## src/rtl/ps2_pkg.sv

```systemverilog
// Shared scan-code constants, parser state encoding and key event payload
// for the PS/2 key event decoder.
package ps2_pkg;

  localparam logic [7:0] SC_EXT   = 8'hE0;
  localparam logic [7:0] SC_BRK   = 8'hF0;
  localparam logic [7:0] SC_PAUSE = 8'hE1;

  // Pause sends E1 followed by seven more bytes that carry no key state.
  localparam int unsigned PAUSE_SKIP = 7;
  localparam int unsigned SKIP_W     = 3;

  typedef enum logic [1:0] {
    ST_IDLE    = 2'd0,
    ST_EXT     = 2'd1,
    ST_BRK     = 2'd2,
    ST_EXT_BRK = 2'd3
  } parse_state_t;

  typedef struct packed {
    logic [7:0] code;
    logic       ext;
    logic       brk;
  } key_event_t;

endpackage

```

## src/rtl/ps2_event_fifo.sv

```systemverilog
// First-word-fall-through FIFO of key events. The head entry is kept in its
// own register so every output is a flop.
module ps2_event_fifo
  import ps2_pkg::*;
#(
  parameter int unsigned FIFO_DEPTH = 8
) (
  input  logic       clk,
  input  logic       rst_n,
  input  logic       push,
  input  key_event_t push_data,
  input  logic       pop,
  output key_event_t head,
  output logic       valid,
  output logic       full
);

  localparam int unsigned AW = (FIFO_DEPTH > 1) ? $clog2(FIFO_DEPTH) : 1;
  localparam int unsigned CW = AW + 1;

  key_event_t    mem [FIFO_DEPTH];
  logic [AW-1:0] wr_ptr;
  logic [AW-1:0] rd_ptr;
  logic [AW-1:0] rd_nxt;
  logic [CW-1:0] count;
  logic [CW-1:0] cnt_nxt;
  logic          push_ok;
  logic          pop_ok;

  // Qualified handshakes and next occupancy / read pointer.
  always_comb begin
    push_ok = push & ~full;
    pop_ok  = pop & valid;
    cnt_nxt = count + CW'(push_ok) - CW'(pop_ok);
    rd_nxt  = pop_ok ? rd_ptr + AW'(1) : rd_ptr;
  end

  // Storage array; contents need no reset because the head register masks it.
  always_ff @(posedge clk) begin
    if (push_ok) begin
      mem[wr_ptr] <= push_data;
    end
  end

  // Pointers, occupancy flags and the fall-through head register.
  always_ff @(posedge clk or negedge rst_n) begin
    if (!rst_n) begin
      wr_ptr <= '0;
      rd_ptr <= '0;
      count  <= '0;
      valid  <= 1'b0;
      full   <= 1'b0;
      head   <= '0;
    end else begin
      if (push_ok) begin
        wr_ptr <= wr_ptr + AW'(1);
      end
      rd_ptr <= rd_nxt;
      count  <= cnt_nxt;
      valid  <= (cnt_nxt != '0);
      full   <= (cnt_nxt == CW'(FIFO_DEPTH));
      if (push_ok && ((count == '0) || (pop_ok && (count == CW'(1))))) begin
        head <= push_data;
      end else if (pop_ok) begin
        head <= mem[rd_nxt];
      end
    end
  end

endmodule

```

## src/rtl/ps2_key_event_fsm.sv

```systemverilog
// PS/2 scan-code decoder: pops bytes from ps2_keyboard, strips E0/F0/E1
// prefixes, tracks held keys, counts presses and queues key events.
// Build option: PS2_TYPEMATIC_FILTER_EN drops typematic repeats of held keys
// entirely; without it repeats still emit a press event and update last_*.
module ps2_key_event_fsm
  import ps2_pkg::*;
#(
  parameter int unsigned FIFO_DEPTH = 8,
  parameter int unsigned HELD_SLOTS = 4,
  parameter int unsigned COUNT_W    = 8
) (
  input  logic                              clk,
  input  logic                              rst_n,
  input  logic [7:0]                        kb_data,
  input  logic                              kb_ready,
  input  logic                              kb_overflow,
  output logic                              kb_nextdata_n,
  output logic                              ev_valid,
  input  logic                              ev_ready,
  output logic [7:0]                        ev_code,
  output logic                              ev_ext,
  output logic                              ev_break,
  output logic [COUNT_W-1:0]                press_count,
  output logic [7:0]                        last_code,
  output logic                              last_ext,
  output logic [$clog2(HELD_SLOTS+1)-1:0]   held_count,
  input  logic                              err_clr,
  output logic                              proto_err,
  output logic                              held_ovf,
  output logic                              rx_ovf
);

  localparam int unsigned HC_W = $clog2(HELD_SLOTS + 1);

  parse_state_t          state;
  parse_state_t          state_nxt;
  logic [SKIP_W-1:0]     skip_cnt;
  logic [SKIP_W-1:0]     skip_nxt;
  logic                  consume_c;
  logic                  fifo_full;
  logic                  press_c;
  logic                  release_c;
  logic                  key_ext_c;
  logic                  proto_set_c;
  logic [8:0]            key_c;
  logic [HELD_SLOTS-1:0] held_vld;
  logic [8:0]            held_key [HELD_SLOTS];
  logic [HELD_SLOTS-1:0] match_oh;
  logic [HELD_SLOTS-1:0] free_oh;
  logic [HELD_SLOTS-1:0] ins_oh;
  logic [HELD_SLOTS-1:0] rel_oh;
  logic                  hit_c;
  logic                  new_press_c;
  logic                  push_c;
  logic                  last_upd_c;
  logic                  held_ovf_set_c;
  key_event_t            push_ev_c;
  key_event_t            head;

  // A byte is taken only while the pop strobe is idle and the queue has room.
  assign consume_c = kb_ready & kb_nextdata_n & ~fifo_full;

  // Parser state and pause-skip counter registers.
  always_ff @(posedge clk or negedge rst_n) begin
    if (!rst_n) begin
      state    <= ST_IDLE;
      skip_cnt <= '0;
    end else begin
      state    <= state_nxt;
      skip_cnt <= skip_nxt;
    end
  end

  // Prefix decoding: classify each consumed byte as prefix, press or release.
  always_comb begin
    state_nxt   = state;
    skip_nxt    = skip_cnt;
    press_c     = 1'b0;
    release_c   = 1'b0;
    key_ext_c   = 1'b0;
    proto_set_c = 1'b0;
    if (consume_c) begin
      if (skip_cnt != '0) begin
        skip_nxt = skip_cnt - SKIP_W'(1);
      end else begin
        unique case (state)
          ST_IDLE: begin
            if (kb_data == SC_PAUSE) begin
              skip_nxt = SKIP_W'(PAUSE_SKIP);
            end else if (kb_data == SC_EXT) begin
              state_nxt = ST_EXT;
            end else if (kb_data == SC_BRK) begin
              state_nxt = ST_BRK;
            end else begin
              press_c = 1'b1;
            end
          end
          ST_EXT: begin
            if (kb_data == SC_BRK) begin
              state_nxt = ST_EXT_BRK;
            end else if (kb_data == SC_EXT) begin
              proto_set_c = 1'b1;
            end else begin
              press_c   = 1'b1;
              key_ext_c = 1'b1;
              state_nxt = ST_IDLE;
            end
          end
          ST_BRK: begin
            if ((kb_data == SC_EXT) || (kb_data == SC_BRK)) begin
              proto_set_c = 1'b1;
            end else begin
              release_c = 1'b1;
              state_nxt = ST_IDLE;
            end
          end
          ST_EXT_BRK: begin
            if ((kb_data == SC_EXT) || (kb_data == SC_BRK)) begin
              proto_set_c = 1'b1;
            end else begin
              release_c = 1'b1;
              key_ext_c = 1'b1;
              state_nxt = ST_IDLE;
            end
          end
          default: state_nxt = ST_IDLE;
        endcase
      end
    end
  end

  // Held-table lookup: matching slot and lowest free slot, both one-hot.
  always_comb begin
    logic found;
    found    = 1'b0;
    key_c    = {key_ext_c, kb_data};
    match_oh = '0;
    free_oh  = '0;
    for (int i = 0; i < int'(HELD_SLOTS); i++) begin
      match_oh[i] = held_vld[i] && (held_key[i] == key_c);
      if (!held_vld[i] && !found) begin
        free_oh[i] = 1'b1;
        found      = 1'b1;
      end
    end
  end

  // Event generation and table update decisions for the decoded key.
  always_comb begin
    hit_c          = |match_oh;
    new_press_c    = press_c & ~hit_c;
    ins_oh         = new_press_c ? free_oh : '0;
    rel_oh         = release_c ? match_oh : '0;
    held_ovf_set_c = new_press_c & ~(|free_oh);
`ifdef PS2_TYPEMATIC_FILTER_EN
    push_c         = new_press_c | release_c;
    last_upd_c     = new_press_c;
`else
    push_c         = press_c | release_c;
    last_upd_c     = press_c;
`endif
    push_ev_c.code = kb_data;
    push_ev_c.ext  = key_ext_c;
    push_ev_c.brk  = release_c;
  end

  // Receiver pop strobe: low for exactly the cycle after a consume.
  always_ff @(posedge clk or negedge rst_n) begin
    if (!rst_n) begin
      kb_nextdata_n <= 1'b1;
    end else begin
      kb_nextdata_n <= ~consume_c;
    end
  end

  // Held-key table and its occupancy count.
  always_ff @(posedge clk or negedge rst_n) begin
    if (!rst_n) begin
      held_vld   <= '0;
      held_count <= '0;
      for (int i = 0; i < int'(HELD_SLOTS); i++) begin
        held_key[i] <= '0;
      end
    end else begin
      for (int i = 0; i < int'(HELD_SLOTS); i++) begin
        if (ins_oh[i]) begin
          held_vld[i] <= 1'b1;
          held_key[i] <= key_c;
        end else if (rel_oh[i]) begin
          held_vld[i] <= 1'b0;
        end
      end
      if (|ins_oh) begin
        held_count <= held_count + HC_W'(1);
      end else if (|rel_oh) begin
        held_count <= held_count - HC_W'(1);
      end
    end
  end

  // Press counter and most-recent-press registers.
  always_ff @(posedge clk or negedge rst_n) begin
    if (!rst_n) begin
      press_count <= '0;
      last_code   <= '0;
      last_ext    <= 1'b0;
    end else begin
      if (new_press_c) begin
        press_count <= press_count + COUNT_W'(1);
      end
      if (last_upd_c) begin
        last_code <= kb_data;
        last_ext  <= key_ext_c;
      end
    end
  end

  // Sticky error flags; a set in the same cycle as err_clr wins.
  always_ff @(posedge clk or negedge rst_n) begin
    if (!rst_n) begin
      proto_err <= 1'b0;
      held_ovf  <= 1'b0;
      rx_ovf    <= 1'b0;
    end else begin
      proto_err <= proto_set_c | (proto_err & ~err_clr);
      held_ovf  <= held_ovf_set_c | (held_ovf & ~err_clr);
      rx_ovf    <= kb_overflow | (rx_ovf & ~err_clr);
    end
  end

  ps2_event_fifo #(
    .FIFO_DEPTH (FIFO_DEPTH)
  ) u_fifo (
    .clk       (clk),
    .rst_n     (rst_n),
    .push      (push_c),
    .push_data (push_ev_c),
    .pop       (ev_ready),
    .head      (head),
    .valid     (ev_valid),
    .full      (fifo_full)
  );

  assign ev_code  = head.code;
  assign ev_ext   = head.ext;
  assign ev_break = head.brk;

endmodule

```

## config.mk

```make
export PLATFORM = ihp-sg13g2
export DESIGN_NAME = ps2_key_event_fsm
export DESIGN_NICKNAME = d
export VERILOG_FILES = /design/src/rtl/ps2_pkg.sv /design/src/rtl/ps2_event_fifo.sv /design/src/rtl/ps2_key_event_fsm.sv
export SDC_FILE = /design/constraint.sdc
export NUM_CORES = 1
export LEC_CHECK = 0
export BUFFER_PORTS_ARGS = -buffer_cell sg13g2_buf_2
export CORE_MARGIN = 20
export CORE_UTILIZATION = 54
export CTS_BUF_LIST = sg13g2_buf_4 sg13g2_buf_8
export DETAILED_ROUTE_END_ITERATION = 10
export MAX_ROUTING_LAYER = Metal4
export PLACE_DENSITY = 0.75
export SYNTH_ARGS = -nofsm -noshare
export SYNTH_HDL_FRONTEND = slang
export SYNTH_SLANG_ARGS = --single-unit
```

## constraint.sdc

```tcl
create_clock -name clk -period 2 [get_ports clk]
set_clock_uncertainty 0.15 [all_clocks]
set_input_delay 0.2 -clock clk [delete_from_list [all_inputs] [get_ports clk]]
set_output_delay 0.2 -clock clk [all_outputs]
set_load 0.03 [all_outputs]
```

==> Word-level counts from Yosys, hierarchy flattened <==
Memories as Yosys holds them, arrays and structs flattened.
Index checks and enable logic that the tools add are counted.
{ "op_classes": {"reduce_logical": 35, "bitwise": 19, "n_addsub": 8, "n_mux": 54, "eq_ne": 16} }
{ "ops": {"columns": ["cell", "count"], "rows": [
  ["equality test 9 bit", 4],
  ["2-to-1 mux 1 bit", 34],
  ["equality test 8 bit (second input constant)", 3],
  ["2-to-1 mux 10 bit", 2],
  ["2-to-1 mux 3 bit", 6],
  ["nonzero test 2 bit", 8],
  ["OR reduction 4 bit", 4],
  ["2-to-1 mux 2 bit", 6],
  ["adder 3 x 1 -> 3 bit (second input constant)", 3],
  ["AND 1 bit", 9],
  ["logical AND 1 bit", 9],
  ["adder 8 x 1 -> 8 bit (second input constant)", 1],
  ["2-to-1 mux 4 bit", 2],
  ["!= test 3 bit (second input constant)", 2],
  ["NOT 1 bit", 6],
  ["one-hot mux 1 bit (2 select lines)", 3],
  ["one-hot mux 2 bit (3 select lines)", 1],
  ["AND reduction 6 bit", 1],
  ["subtractor 3 x 1 -> 3 bit (second input constant)", 2],
  ["logical NOT 1 bit", 5],
  ["adder 4 x 1 -> 4 bit", 1],
  ["equality test 2 bit (second input constant)", 2],
  ["equality test 4 x 1 -> 1 bit (second input constant)", 1],
  ["equality test 4 bit (second input constant)", 1],
  ["other kinds (11)", 16]
]} }
{ "totals": {"n_memories": 1, "out_inout_bits": 35, "ramBits": 80, "regBits": 91, "in_bits": 14} }
{ "memory_table": {"columns": ["name", "words", "width", "rd", "rd_clocked_by_memory_dff", "wr", "line_no", "text"], "rows": [
  ["u_fifo.mem", 8, 10, 1, 0, 1, "ps2_event_fifo.sv:21", "key_event_t mem [FIFO_DEPTH];"]
]} }

==> Depth between registers and ports, before layout <==
Gate-level depths: netlist of run 1.
{ "logic_depth": {"ltp_word": 14, "depth_mapped": 11} }

==> Modules after synthesis <==
A second synthesis of run 1 with hierarchy kept.
{ "unflattened": {"cells_unflattened": 689, "area_unflattened_um2": 15162.4} }
{ "by_module_without_submodules": {"columns": ["mod", "area_per_inst_um2", "n_inst", "cells_per_inst"], "rows": [
  ["ps2_event_fifo", 8765.0, 1, 379],
  ["ps2_key_event_fsm", 6397.5, 1, 310]
]} }

==> Worst setup path after synthesis of run 1 <==
No wires, ideal clock.
{ "synth_timing": {"path_type": "register to register", "start": "register u_fifo.valid", "end": "register u_fifo.head[2] (netlist name)", "setup_ns": 0.126, "required_time_ns": 1.724, "arrival_ns": 1.431, "synth_period_minus_slack_ns": 1.707, "setup_slack_ns": 0.293, "path_stages_with_launch": 10, "path_buffers": 2, "cell_sequence": "dfrbpq_1 -> and2_1 -> buf_1 -> xnor2_1 -> buf_1 -> mux4_1 -> a21oi_1 -> o21ai_1 -> o21ai_1 -> o21ai_1"} }
{ "synth_between": {"elab_chain_len": 5, "word_cells_on_any_way": 9, "classes_between": "mux (3); bitwise (1); reduce/logical (4); memory (1)"} }
{ "synth_rtl": {"columns": ["element", "line_no", "text"], "rows": [
  ["from (decl)", "ps2_event_fifo.sv:14", "output logic valid,"],
  ["from (signal assigned)", "ps2_event_fifo.sv:60", "valid <= (cnt_nxt != '0);"],
  ["AND 1 bit (*)", "ps2_event_fifo.sv:33", "pop_ok = pop & valid;"],
  ["2-to-1 mux 3 bit or logical AND 1 bit (tied branches)", "ps2_event_fifo.sv:35, ps2_event_fifo.sv:62", null],
  ["memory (8 x 10 bit) or logical OR 1 bit (tied branches)", null, null],
  ["2-to-1 mux 10 bit or logical AND 1 bit (tied branches)", "ps2_event_fifo.sv:64, ps2_event_fifo.sv:62", null],
  ["2-to-1 mux 10 bit or nonzero test 2 bit (tied branches)", null, null]
]} }
Mark *: on every way between the ends. The rest lies on a longest branch, timed or not. The select of a mux whose other input is x is not followed.
A chain may end at the register's enable or synchronous reset.

==> Worst setup path after layout of run 1 <==
{ "layout_timing": {"start": "register skip_cnt[1]", "end": "register press_count[5]"} }
{ "layout_between": {"elab_chain_len": 8, "word_cells_on_any_way": 16, "classes_between": "eq/ne (4); mux (4); bitwise (2); reduce/logical (6)"} }
{ "layout_rtl": {"columns": ["element", "line_no", "text"], "rows": [
  ["from (decl)", "ps2_key_event_fsm.sv:37", "logic [SKIP_W-1:0] skip_cnt;"],
  ["from (signal assigned)", "ps2_key_event_fsm.sv:70", "skip_cnt <= skip_nxt;"],
  ["nonzero test 3 bit (*)", "ps2_key_event_fsm.sv:83", "if (skip_cnt != '0) begin"],
  ["2-to-1 mux 1 bit", "ps2_key_event_fsm.sv:83", null],
  ["2-to-1 mux 1 bit", "ps2_key_event_fsm.sv:82", "if (consume_c) begin"],
  ["equality test 9 bit", "ps2_key_event_fsm.sv:140", "match_oh[i] = held_vld[i] && (held_key[i] == key_c);"],
  ["logical AND 1 bit", "ps2_key_event_fsm.sv:140", null],
  ["OR reduction 4 bit", "ps2_key_event_fsm.sv:150", "hit_c = |match_oh;"],
  ["NOT 1 bit", "ps2_key_event_fsm.sv:151", "new_press_c = press_c & ~hit_c;"],
  ["AND 1 bit (*)", "ps2_key_event_fsm.sv:151", null],
  ["to (signal assigned)", "ps2_key_event_fsm.sv:209", "press_count <= press_count + COUNT_W'(1);"],
  ["to (decl)", "ps2_key_event_fsm.sv:23", "output logic [COUNT_W-1:0] press_count,"]
]} }
Mark *: on every way between the ends. The rest lies on a longest branch, timed or not.

==> out/qor.yml, run 1 <==
status:
  outcome: "finished, violations left"
  violations: "max-fanout violations"
critical_path:
  r2r-end: "press_count[5]"
  critical_path.endpoint_type: "register"
  max_stage_delay_ps: 230
  crit_start: "skip_cnt[1]"
  critical_path_arrival_ps: 1880
  timing.rr.start: "skip_cnt[1]"
  crit_chain: "nor3_2, and3_1, nand3_1, a221oi_1, a22oi_1, buf_4, buf_1, nor3_1, xor2_1"
  cp_slowest_cell: "and3_1"
  r2r_slack_ps: 150
  cp_data_required_time_ps: 2020
  crit_type: "reg2reg"
  start_kind: "register"
  cp_max_fo: 8
  rr_worst_depth: 9
  crit_end: "press_count[5]"
clock_network:
  cts.path.max_buffers: 3
  cts_tree: "built"
  cts_sinks: 171
  htreeDepth: 5
  clk_pin_slew_ps: 30
  cts_buffers: 49
  cts-root-buf: "buf_8"
  ctsResizeCount: 0
  clk_latency_ps: 300
synthesis:
  syn_inst: 710
  synth_compound_area_share_pct: 6.13
  synth.area.mux_share_pct: 17.5
  synth_ff_type: "dfrbpq_1"
  synthSimpleGateAreaFrac_pct: 10.3
  synth_commonest_cells: "dfrbpq_1 (171), mux2_1 (124), o21ai_1 (60), nand2_1 (46), xnor2_1 (45)"
  ys_warn_count: 1
  synth_comb_area_leader: "multiplexers"
  synth-xor-area-share_pct: 5.60
  yosys_register_bits: 171
  yosysMostFrequentCell: "dfrbpq_1"
  syn_avg_cell_area_sq_um: 21.2
  synthesis.area_sq_um: 15000
  yosysSeqAreaShare_pct: 55.8
  synth_top_cell_by_area: "dfrbpq_1"
  synthDistinctLibCells: 37
  synth_area_leaders: "dfrbpq_1 (56%), mux2_1 (15%), xnor2_1 (4.3%)"
  synth_top_area_share_pct: 55.8
sta:
  drv_fanout: 1
  worst_pin_slew_ps: 313
  clock.fmax_mhz: 540
  slew_headroom_pct: 87.5
  finalSetupViolations: 0
  hold_viol: 0
  period_share_pct: 92.6
  fin_crit_ps: 1850
  slew_viol_final: 0
route:
  post_drt_via_cell_ratio: 6.05
  drc_errors: 0
  wire_per_inst_microns: 27.2
  routed-via-count: 5706
  routed_wirelength_mm: 25.6
  firstDrtPassIters: 4
  drtAntennaViolNets: 0
  drt-initial-drc-count: 329
cells_and_area:
  diodes: 0
  multi_input_area_sq_um: 5950
  nFillCells: 1265
  seq_area_sq_um: 8380
  finalInstanceArea_sq_um: 17700
  final_util_pct: 65.4
  final_layout_size_suffix_gt1_share_pct: 13.7
  fin_nets: 948
  area_growth_pct: 17.9
  layout.cells.non_filler: 943
placed_design:
  dp.cells: 875
  placed_cell_area_sq_um: 16400
  dpl.hpwl_mm: 19.6
  io_buffers: 48
  gp_congestion: 0.603
floorplan:
  core_area_sq_um: 27100
  fp.dieArea_sq_um: 42800
  taps: 0
  die_w_microns: 207
  core.rowCount: 43
  io_pins: 49
  die_h_microns: 207
  initial_core_util_pct: 55.5
grt:
  busiest_layer: "Metal2"
  metal3_usage_pct: 12.3
  grt_overflow_total: 0
  grt_use_total_pct: 11.2
  grt_pass1_wl_mm: 40.4
  metal4_usage_pct: 0.0315
  grt_max_degree: 17
  antenna_found_initial: 0
  grt_pass1_vias: 6026
  grt_util_metal2_pct: 21.1
worst_hold_path:
  hold_path_class: "in2reg"
  hold_depth: 2
flow_run:
  cap_viol_max_count: 0
power_and_ir_drop:
  p_per_area_nw_per_um2: 779
  vdd_ir_drop_max_mv: 8.90
  power.leakage_nw: 708
-- stage by stage --
step / setup slack, ps / TNS (ps) / power (mW) / hold WS (ps)
after floorplan: 293 / 0 / 9.94 / 110
after global placement: 69.3 / 0 / 10.8 / 119
after detailed placement: 13.9 / 0 / 11.0 / 122
after CTS: 107 / 0 / 13.8 / 3.89
after global routing: -40.8 / -193 / 14.4 / 13.0
final: 147 / 0 / 13.8 / 31.6
-- sequential cells by signal, indices dropped and copies added, names as in the netlist --
signal         count
u_fifo.mem        80
u_fifo.wr_ptr      3
last_ext           1
u_fifo.head       10
held_key          36
skip_cnt           3
u_fifo.valid       1
rx_ovf             1
held_ovf           1
u_fifo.full        1
held_vld           4
kb_nextdata_n      1
press_count        8
held_count         3
proto_err          1
state              2
u_fifo.rd_ptr      3
u_fifo.count       4
last_code          8
-- kinds of logic (layout without fill, tap and decap cells) --
kind of cell,after synthesis,count (layout)
AND/OR/NAND/NOR,170,170
multiplexers,134,134
buffers and inverters,79,233
AO/OA/AOI/OAI,97,97
XOR/XNOR,58,58
flip-flops,171,171
other,1,80
-- report_power, final --
part / total, mW / switching [mW] / internal (mW)
logic: 3.68 / 1.73 / 1.95
registers: 7.31 / 0.650 / 6.66
clock network: 2.82 / 1.01 / 1.81
total: 13.8 / 3.39 / 10.4
-- per-layer routing --
layer   share of wire (%)  routed length, microns
Metal5                  0                       0
Metal4                2.0                     504
Metal3                 42                   10700
Metal2                 56                   14500
-- worst min path at each step --
| stage | start | to | slack, ps |
|---|---|---|---|
| 3_3_place_gp | press_count[7] | press_count[7] | 120 |
| 2_1_floorplan | u_fifo.mem[6][2] | u_fifo.mem[6][2] | 110 |
| 4_1_cts | kb_data[7] | u_fifo.mem[1][9] | 4 |
| 3_5_place_dp | press_count[7] | press_count[7] | 120 |
| 6_report | kb_data[0] | held_key[18] | 30 |
| 5_1_grt | kb_data[6] | last_code[6] | 10 |
-- cell type report --
class / count / share of cell area [%]
clock inverter: 11 / 0.338
clock buffer: 49 / 6.52
multi-input combinational: 459 / 33.6
timing repair buffer: 153 / 8.40
sequential: 171 / 47.3
inverter: 20 / 0.625
tie: 80 / 3.28
-- layout by cell type (no fill, tap or decap), types with 13 or more instances in the layout --
master,count
dfrbpq_1,171
mux2_1,124
tiehi,80
buf_1,76
o21ai_1,60
buf_8,59
buf_2,52
nand2_1,46
xnor2_1,45
inv_1,30
a21oi_1,24
nor2_1,20
nand4_1,15
nor2b_1,14
xor2_1,13
-- worst max-delay path: cells and delay by family, from the launching register on --
| family | cells | cell delay, ps |
|---|---|---|
| buffers and inverters | 2 | 260 |
| and+or+nand+nor | 4 | 640 |
| DFF | 1 | 200 |
| AOI/OAI and AO/OA | 2 | 340 |
| xor gates and xnor gates | 1 | 140 |
-- repair_timing --
action | in CTS | in global routing
hold buffers | 5 | 1
endpoints found under the setup margin | 0 | 28
hold endpoints to repair | 8 | 1
setup buffers | 0 | 2
Note: power is estimated with default switching activity, not from simulation.
==> run 2: changes to the inputs <==
Settings changed: BUFFER_PORTS_ARGS -buffer_cell sg13g2_buf_2 to default, CELL_PAD_IN_SITES_DETAIL_PLACEMENT from default to 1, CELL_PAD_IN_SITES_GLOBAL_PLACEMENT from default to 1, DONT_BUFFER_PORTS from default to 1, PLACE_DENSITY 0.75 to 0.84.
==> out/qor.yml, run 2 (synthesized netlist as in run 1, its figures left out) <==
status:
  outcome: "finished, violations left"
  violations: "max-fanout violations, negative setup slack"
sta:
  fin_setup_tns_ps: -26.5  # -26.5 ps
  drv_fanout: 2  # +1
  finalSetupViolations: 6  # +6
  fin_crit_ps: 2010  # +155 ps
  fin_ws_ps: -7.99  # -155 ps
  slew_headroom_pct: 82.9  # -4.6 points
  hold_viol: 0  # unchanged
  slew_viol_final: 0  # unchanged
  worst_pin_slew_ps: 428  # +115 ps
  final.hold.worst_slack_ps: 42.1  # +10.5 ps
  period_share_pct: 100  # +7.8 points
  clock.fmax_mhz: 498  # -7.7%
clock_network:
  cts_tree: "built"
  cts_sinks: 171  # unchanged
  clk_latency_ps: 310  # about the same
  clk_pin_slew_ps: 30  # about the same
  cts_buffers: 49  # unchanged
  htreeDepth: 5  # unchanged
  cts-root-buf: "buf_8"
  cts.path.max_buffers: 3  # unchanged
route:
  routed_wirelength_mm: 30.2  # +18%
  routed-via-count: 5842  # +2.4%
  drc_errors: 0  # unchanged
  drtAntennaViolNets: 0  # unchanged
  firstDrtPassIters: 4  # unchanged
  wire_per_inst_microns: 34.5  # +27%
  post_drt_via_cell_ratio: 6.67  # +10%
  drt-initial-drc-count: 223  # -32%
power_and_ir_drop:
  power_switching_mw: 3.52  # +3.8%
  p_per_area_nw_per_um2: 806  # +3.5%
  seqPwrFrac_pct: 55.2  # +2.3 points
  power.leakage_nw: 648  # -8.5%
  vdd_ir_drop_max_mv: 5.92  # -34%
  swShare_pct: 25.5  # +0.92 points
  clkPwrFrac_pct: 20.8  # +0.4 points
  combPwrFrac_pct: 24.1  # -2.5 points
  internal-power_mw: 10.3  # -1.2%
floorplan:
  die_h_microns: 207  # unchanged
  fp.dieArea_sq_um: 42800  # unchanged
  taps: 0  # unchanged
  core.rowCount: 43  # unchanged
  io_pins: 49  # unchanged
  initial_core_util_pct: 55.5  # unchanged
  die_w_microns: 207  # unchanged
  core_area_sq_um: 27100  # unchanged
cells_and_area:
  nFillCells: 1569  # +24%
  diodes: 0  # unchanged
  largest_register_ffs: 80  # unchanged
  multi_input_area_sq_um: 5950  # unchanged
  final_layout_size_suffix_gt1_share_pct: 8.79  # -4.9 points
  seq_area_sq_um: 8380  # unchanged
  final_common_cell: "dfrbpq_1"
  fin_nets: 881  # -7.1%
  area_growth_pct: 14.1
  regMostFlops: "u_fifo.mem"
  final_cell_mix: "dfrbpq_1 (171), mux2_1 (124), tiehi (80)"
  top_regs: "u_fifo.mem: 80 flops, held_key: 36 flops, u_fifo.head: 10 flops"
grt:
  grt_overflow_total: 0  # unchanged
  grt_pass1_wl_mm: 44.7  # +11%
  grt_max_degree: 92  # +75
  antenna_found_initial: 0  # unchanged
  grt_pass1_vias: 6168  # +2.4%
  grt_use_total_pct: 12.8  # +1.5 points
worst_hold_path:
  hold_path_class: "in2reg"
critical_path:
  critical_path_arrival_ps: 2050  # +170 ps
  crit_type: "reg2reg"
  start_kind: "register"
  critical_path.endpoint_type: "register"
  cp_data_required_time_ps: 2040  # +20 ps
  cp_max_fo: 8  # unchanged
placed_design:
  gp_congestion: 0.595  # -1.2%
  io_buffers: 0  # -100%
  dp_slack_ps: 48.0  # +34.1 ps
  dpl.hpwl_mm: 19.6  # +0.33%
flow_run:
  cap_viol_max_count: 0  # unchanged
-- run 2: area by class of cell --
| class | instances | area share, % |
|---|---|---|
| Tie cell | 80 | 3.39 |
| Inverter | 20 | 0.646 |
| Timing Repair Buffer | 86 | 5.28 |
| Clock inverter | 11 | 0.349 |
| Sequential cell | 171 | 48.9 |
| Clock buffer | 49 | 6.75 |
| Multi-Input combinational cell | 459 | 34.7 |
-- run 2: through the flow --
step	area [sq um]	util [%]	std cells	power, mW
after floorplan	15600	-	789	9.94
after global placement	15500	57.1	781	10.6
after detailed placement	15500	57.1	781	10.8
after CTS	16900	62.4	854	13.7
after global routing	17100	63.3	876	14.3
final	17100	63.3	876	13.8
-- run 2: worst paths after layout --
| kind | startpoint | to | slack [ps] | cells past startpoint |
|---|---|---|---|---|
| worst min register to register | u_fifo.mem[7][0] | u_fifo.mem[7][0] | 140 | 2 |
| min in group asynchronous | rst_n | held_count[2] | 500 | 2 |
| worst max register to register | held_key[31] | held_key[1] | -8 | 9 |
| worst max-delay path | held_key[31] | held_key[1] | -8 | 9 |
| worst min-delay path | kb_data[0] | skip_cnt[0] | 40 | 3 |
| max in group asynchronous | rst_n | u_fifo.head[8] | 1160 | 2 |
-- run 2: power by group through the flow --
stage / combinational [mW] / clock [mW] / sequential (mW)
2_1_floorplan: 2.60 / 0 / 7.34
3_3_place_gp: 3.03 / 0 / 7.58
3_5_place_dp: 3.14 / 0 / 7.66
4_1_cts: 3.23 / 2.87 / 7.64
5_1_grt: 3.57 / 3.02 / 7.74
6_report: 3.32 / 2.87 / 7.62
-- run 2: layer usage --
metal | GRT usage (%) | share of wire [%] | wire length [microns]
Metal2 | 24.3 | 56 | 16900
Metal3 | 13.6 | 42 | 12700
Metal4 | 0.0630 | 2.1 | 639
Metal5 | - | 0 | 0
-- run 2: what timing repair did --
action                                  in CTS  in global routing
endpoints found under the hold margin      202                 92
gates resized for setup                      0                  4
endpoints found under the setup margin       0                 38
setup buffers                                0                  4
hold buffers                                13                  3
-- run 2: critical path, stage by stage (launching register included) --
cell      delay [ps]
dfrbpq_1         200
xnor2_1          130
nand4_1          270
nor4_1           330
nor3_1           110
a22oi_1          140
buf_1            100
or4_1            100
buf_2            170
mux2_1           190
==> run 3: changes to the inputs <==
Clock period 2 ns to 2.17 ns, I/O delays scaled along.
==> out/qor.yml, run 3 (synthesized netlist as in run 1, its figures left out) <==
status:
  outcome: "finished, violations left"
  violations: "max-fanout violations"
critical_path:
  crit_chain: "nor2_1, and3_1, nand3b_1, nor3_1, a22oi_1, nor2_1, buf_1, mux2_1"
  start_kind: "register"
  rr_worst_depth: 8  # -1
  max_stage_delay_ps: 270  # -60 ps
  cp_max_fo: 8  # unchanged
  critical_path.endpoint_type: "register"
  cp_data_required_time_ps: 2210  # +170 ps
  critical_path_arrival_ps: 2180  # +130 ps
  worst-path-stages: 8  # -1
  r2r_slack_ps: 20  # +30 ps
  critical_path_buf_inv_count: 1  # -1
  crit_end: "held_key[27]"
  cp_slowest_cell: "buf_1"
  critical_path.top_delay_family: "simple AND/OR/NAND/NOR gates"
  cpMostUsedCell: "nor2_1"
  crit_type: "reg2reg"
  r2r-end: "held_key[27]"
  timing.rr.start: "kb_nextdata_n"
  crit_start: "kb_nextdata_n"
flow_run:
  cap_viol_max_count: 0  # unchanged
floorplan:
  core.rowCount: 43  # unchanged
  core_area_sq_um: 27100  # unchanged
  taps: 0  # unchanged
  die_w_microns: 207  # unchanged
  die_h_microns: 207  # unchanged
  initial_core_util_pct: 55.5  # unchanged
  fp.dieArea_sq_um: 42800  # unchanged
  io_pins: 49  # unchanged
placed_design:
  gp_congestion: 0.592  # -0.50%
  dp.cells: 774  # -0.90%
  io_buffers: 0  # unchanged
  dpl.hpwl_mm: 19.3  # -1.8%
  dp_slack_ps: 114  # +65.5 ps
route:
  drtAntennaViolNets: 0  # unchanged
  drc_errors: 0  # unchanged
  post_drt_via_cell_ratio: 6.61  # -0.85%
  routed_wirelength_mm: 30.0  # -0.61%
  wire_per_inst_microns: 34.4  # -0.15%
  drt-initial-drc-count: 261  # +17%
  firstDrtPassIters: 4  # unchanged
  routed-via-count: 5766  # -1.3%
sta:
  final.hold.worst_slack_ps: 20.2  # -21.9 ps
  fin_crit_ps: 2150  # +139 ps
  drv_fanout: 3  # +1
  worst_pin_slew_ps: 794  # +366 ps
  fin_ws_ps: 23.1  # +31.1 ps
  finalSetupViolations: 0  # -6
  slew_viol_final: 0  # unchanged
  hold_viol: 0  # unchanged
  clock.fmax_mhz: 466  # -6.5%
  period_share_pct: 98.9  # -1.5 points
  slew_headroom_pct: 68.3  # -15 points
cells_and_area:
  final_layout_size_suffix_gt1_share_pct: 7.80  # -0.99 points
  largest_register_ffs: 80  # unchanged
  top_regs: "u_fifo.mem: 80 flops, held_key: 36 flops, u_fifo.head: 10 flops"
  layout.cells.non_filler: 872  # -0.46%
  diodes: 0  # unchanged
  regMostFlops: "u_fifo.mem"
  nFillCells: 1574  # +0.32%
  final_common_cell: "dfrbpq_1"
  area_growth_pct: 13.6
  fin_nets: 877  # -0.45%
  final_cell_mix: "dfrbpq_1 (171), mux2_1 (124), tiehi (80)"
clock_network:
  cts.path.max_buffers: 3  # unchanged
  cts_tree: "built"
  clk_pin_slew_ps: 30  # about the same
  clk_latency_ps: 310  # about the same
  htreeDepth: 5  # unchanged
  cts-root-buf: "buf_8"
  cts_buffers: 49  # unchanged
  cts_sinks: 171  # unchanged
power_and_ir_drop:
  power.leakage_nw: 651  # +0.58%
  vdd_ir_drop_max_mv: 5.86  # -1.0%
  p_total_mw: 12.6  # -8.5%
  p_per_area_nw_per_um2: 741  # -8.1%
grt:
  grt_max_degree: 92  # unchanged
  grt_pass1_wl_mm: 44.9  # +0.44%
  grt_overflow_total: 0  # unchanged
  grt_pass1_vias: 6128  # -0.65%
  grt_use_total_pct: 12.8  # about the same
  antenna_found_initial: 0  # unchanged
worst_hold_path:
  hold_path_class: "in2reg"
==> run 3: worst reg2reg max path: stages (launching register included) <==
cell	delay, ps
dfrbpq_1	180
nor2_1	140
and3_1	240
nand3b_1	230
nor3_1	190
a22oi_1	220
nor2_1	190
buf_1	270
mux2_1	220
==> run 3: how the worst min path moves through the flow <==
stage | startpoint | endpoint | cells past startpoint
after global placement | u_fifo.mem[7][0] | u_fifo.mem[7][0] | 2
after detailed placement | u_fifo.mem[7][0] | u_fifo.mem[7][0] | 2
after global routing | kb_data[0] | skip_cnt[1] | 3
final | kb_data[0] | skip_cnt[1] | 3
after floorplan | u_fifo.mem[6][2] | u_fifo.mem[6][2] | 2
after CTS | rst_n | press_count[3] | 0
==> run 3: repair_timing <==
action / CTS / global route
hold endpoints to repair: 206 / 29
endpoints found under the setup margin: 0 / 21
hold buffers: 15 / 3
gates resized for setup: 0 / 0
setup buffers: 0 / 5
==> run 3: final cells by class <==
| class | count | area, sq um | area share, % |
|---|---|---|---|
| Clock buffer | 49 | 1160 | 6.78 |
| Inverter | 20 | 111 | 0.649 |
| Timing Repair Buffer | 82 | 829 | 4.86 |
| Tie cell | 80 | 581 | 3.40 |
| Sequential cell | 171 | 8380 | 49.1 |
| Multi-Input combinational cell | 459 | 5950 | 34.9 |
| Clock inverter | 11 | 59.9 | 0.351 |
==> run 3: power by group <==
group          internal [mW]  switching (mW)  total [mW]
combinational           1.62            1.37        2.99
sequential              6.14           0.890        7.03
clock                   1.67           0.957        2.63
==> run 3: metal layers <==
metal	routed length, microns	global-route usage (%)	part of all wire, %
Metal2	16900	24.4	56
Metal3	12200	13.5	41
Metal4	919	0.136	3.1
Metal5	0	-	0
==> run 3: per-stage QoR <==
step                      utilization [%]  setup TNS [ps]  instance area, sq um
final                                63.0               0                 17100
after global routing                 63.0           -1610                 17100
after CTS                            62.2               0                 16800
after detailed placement             56.8               0                 15400
after global placement               56.8               0                 15400
after floorplan                         -               0                 15600
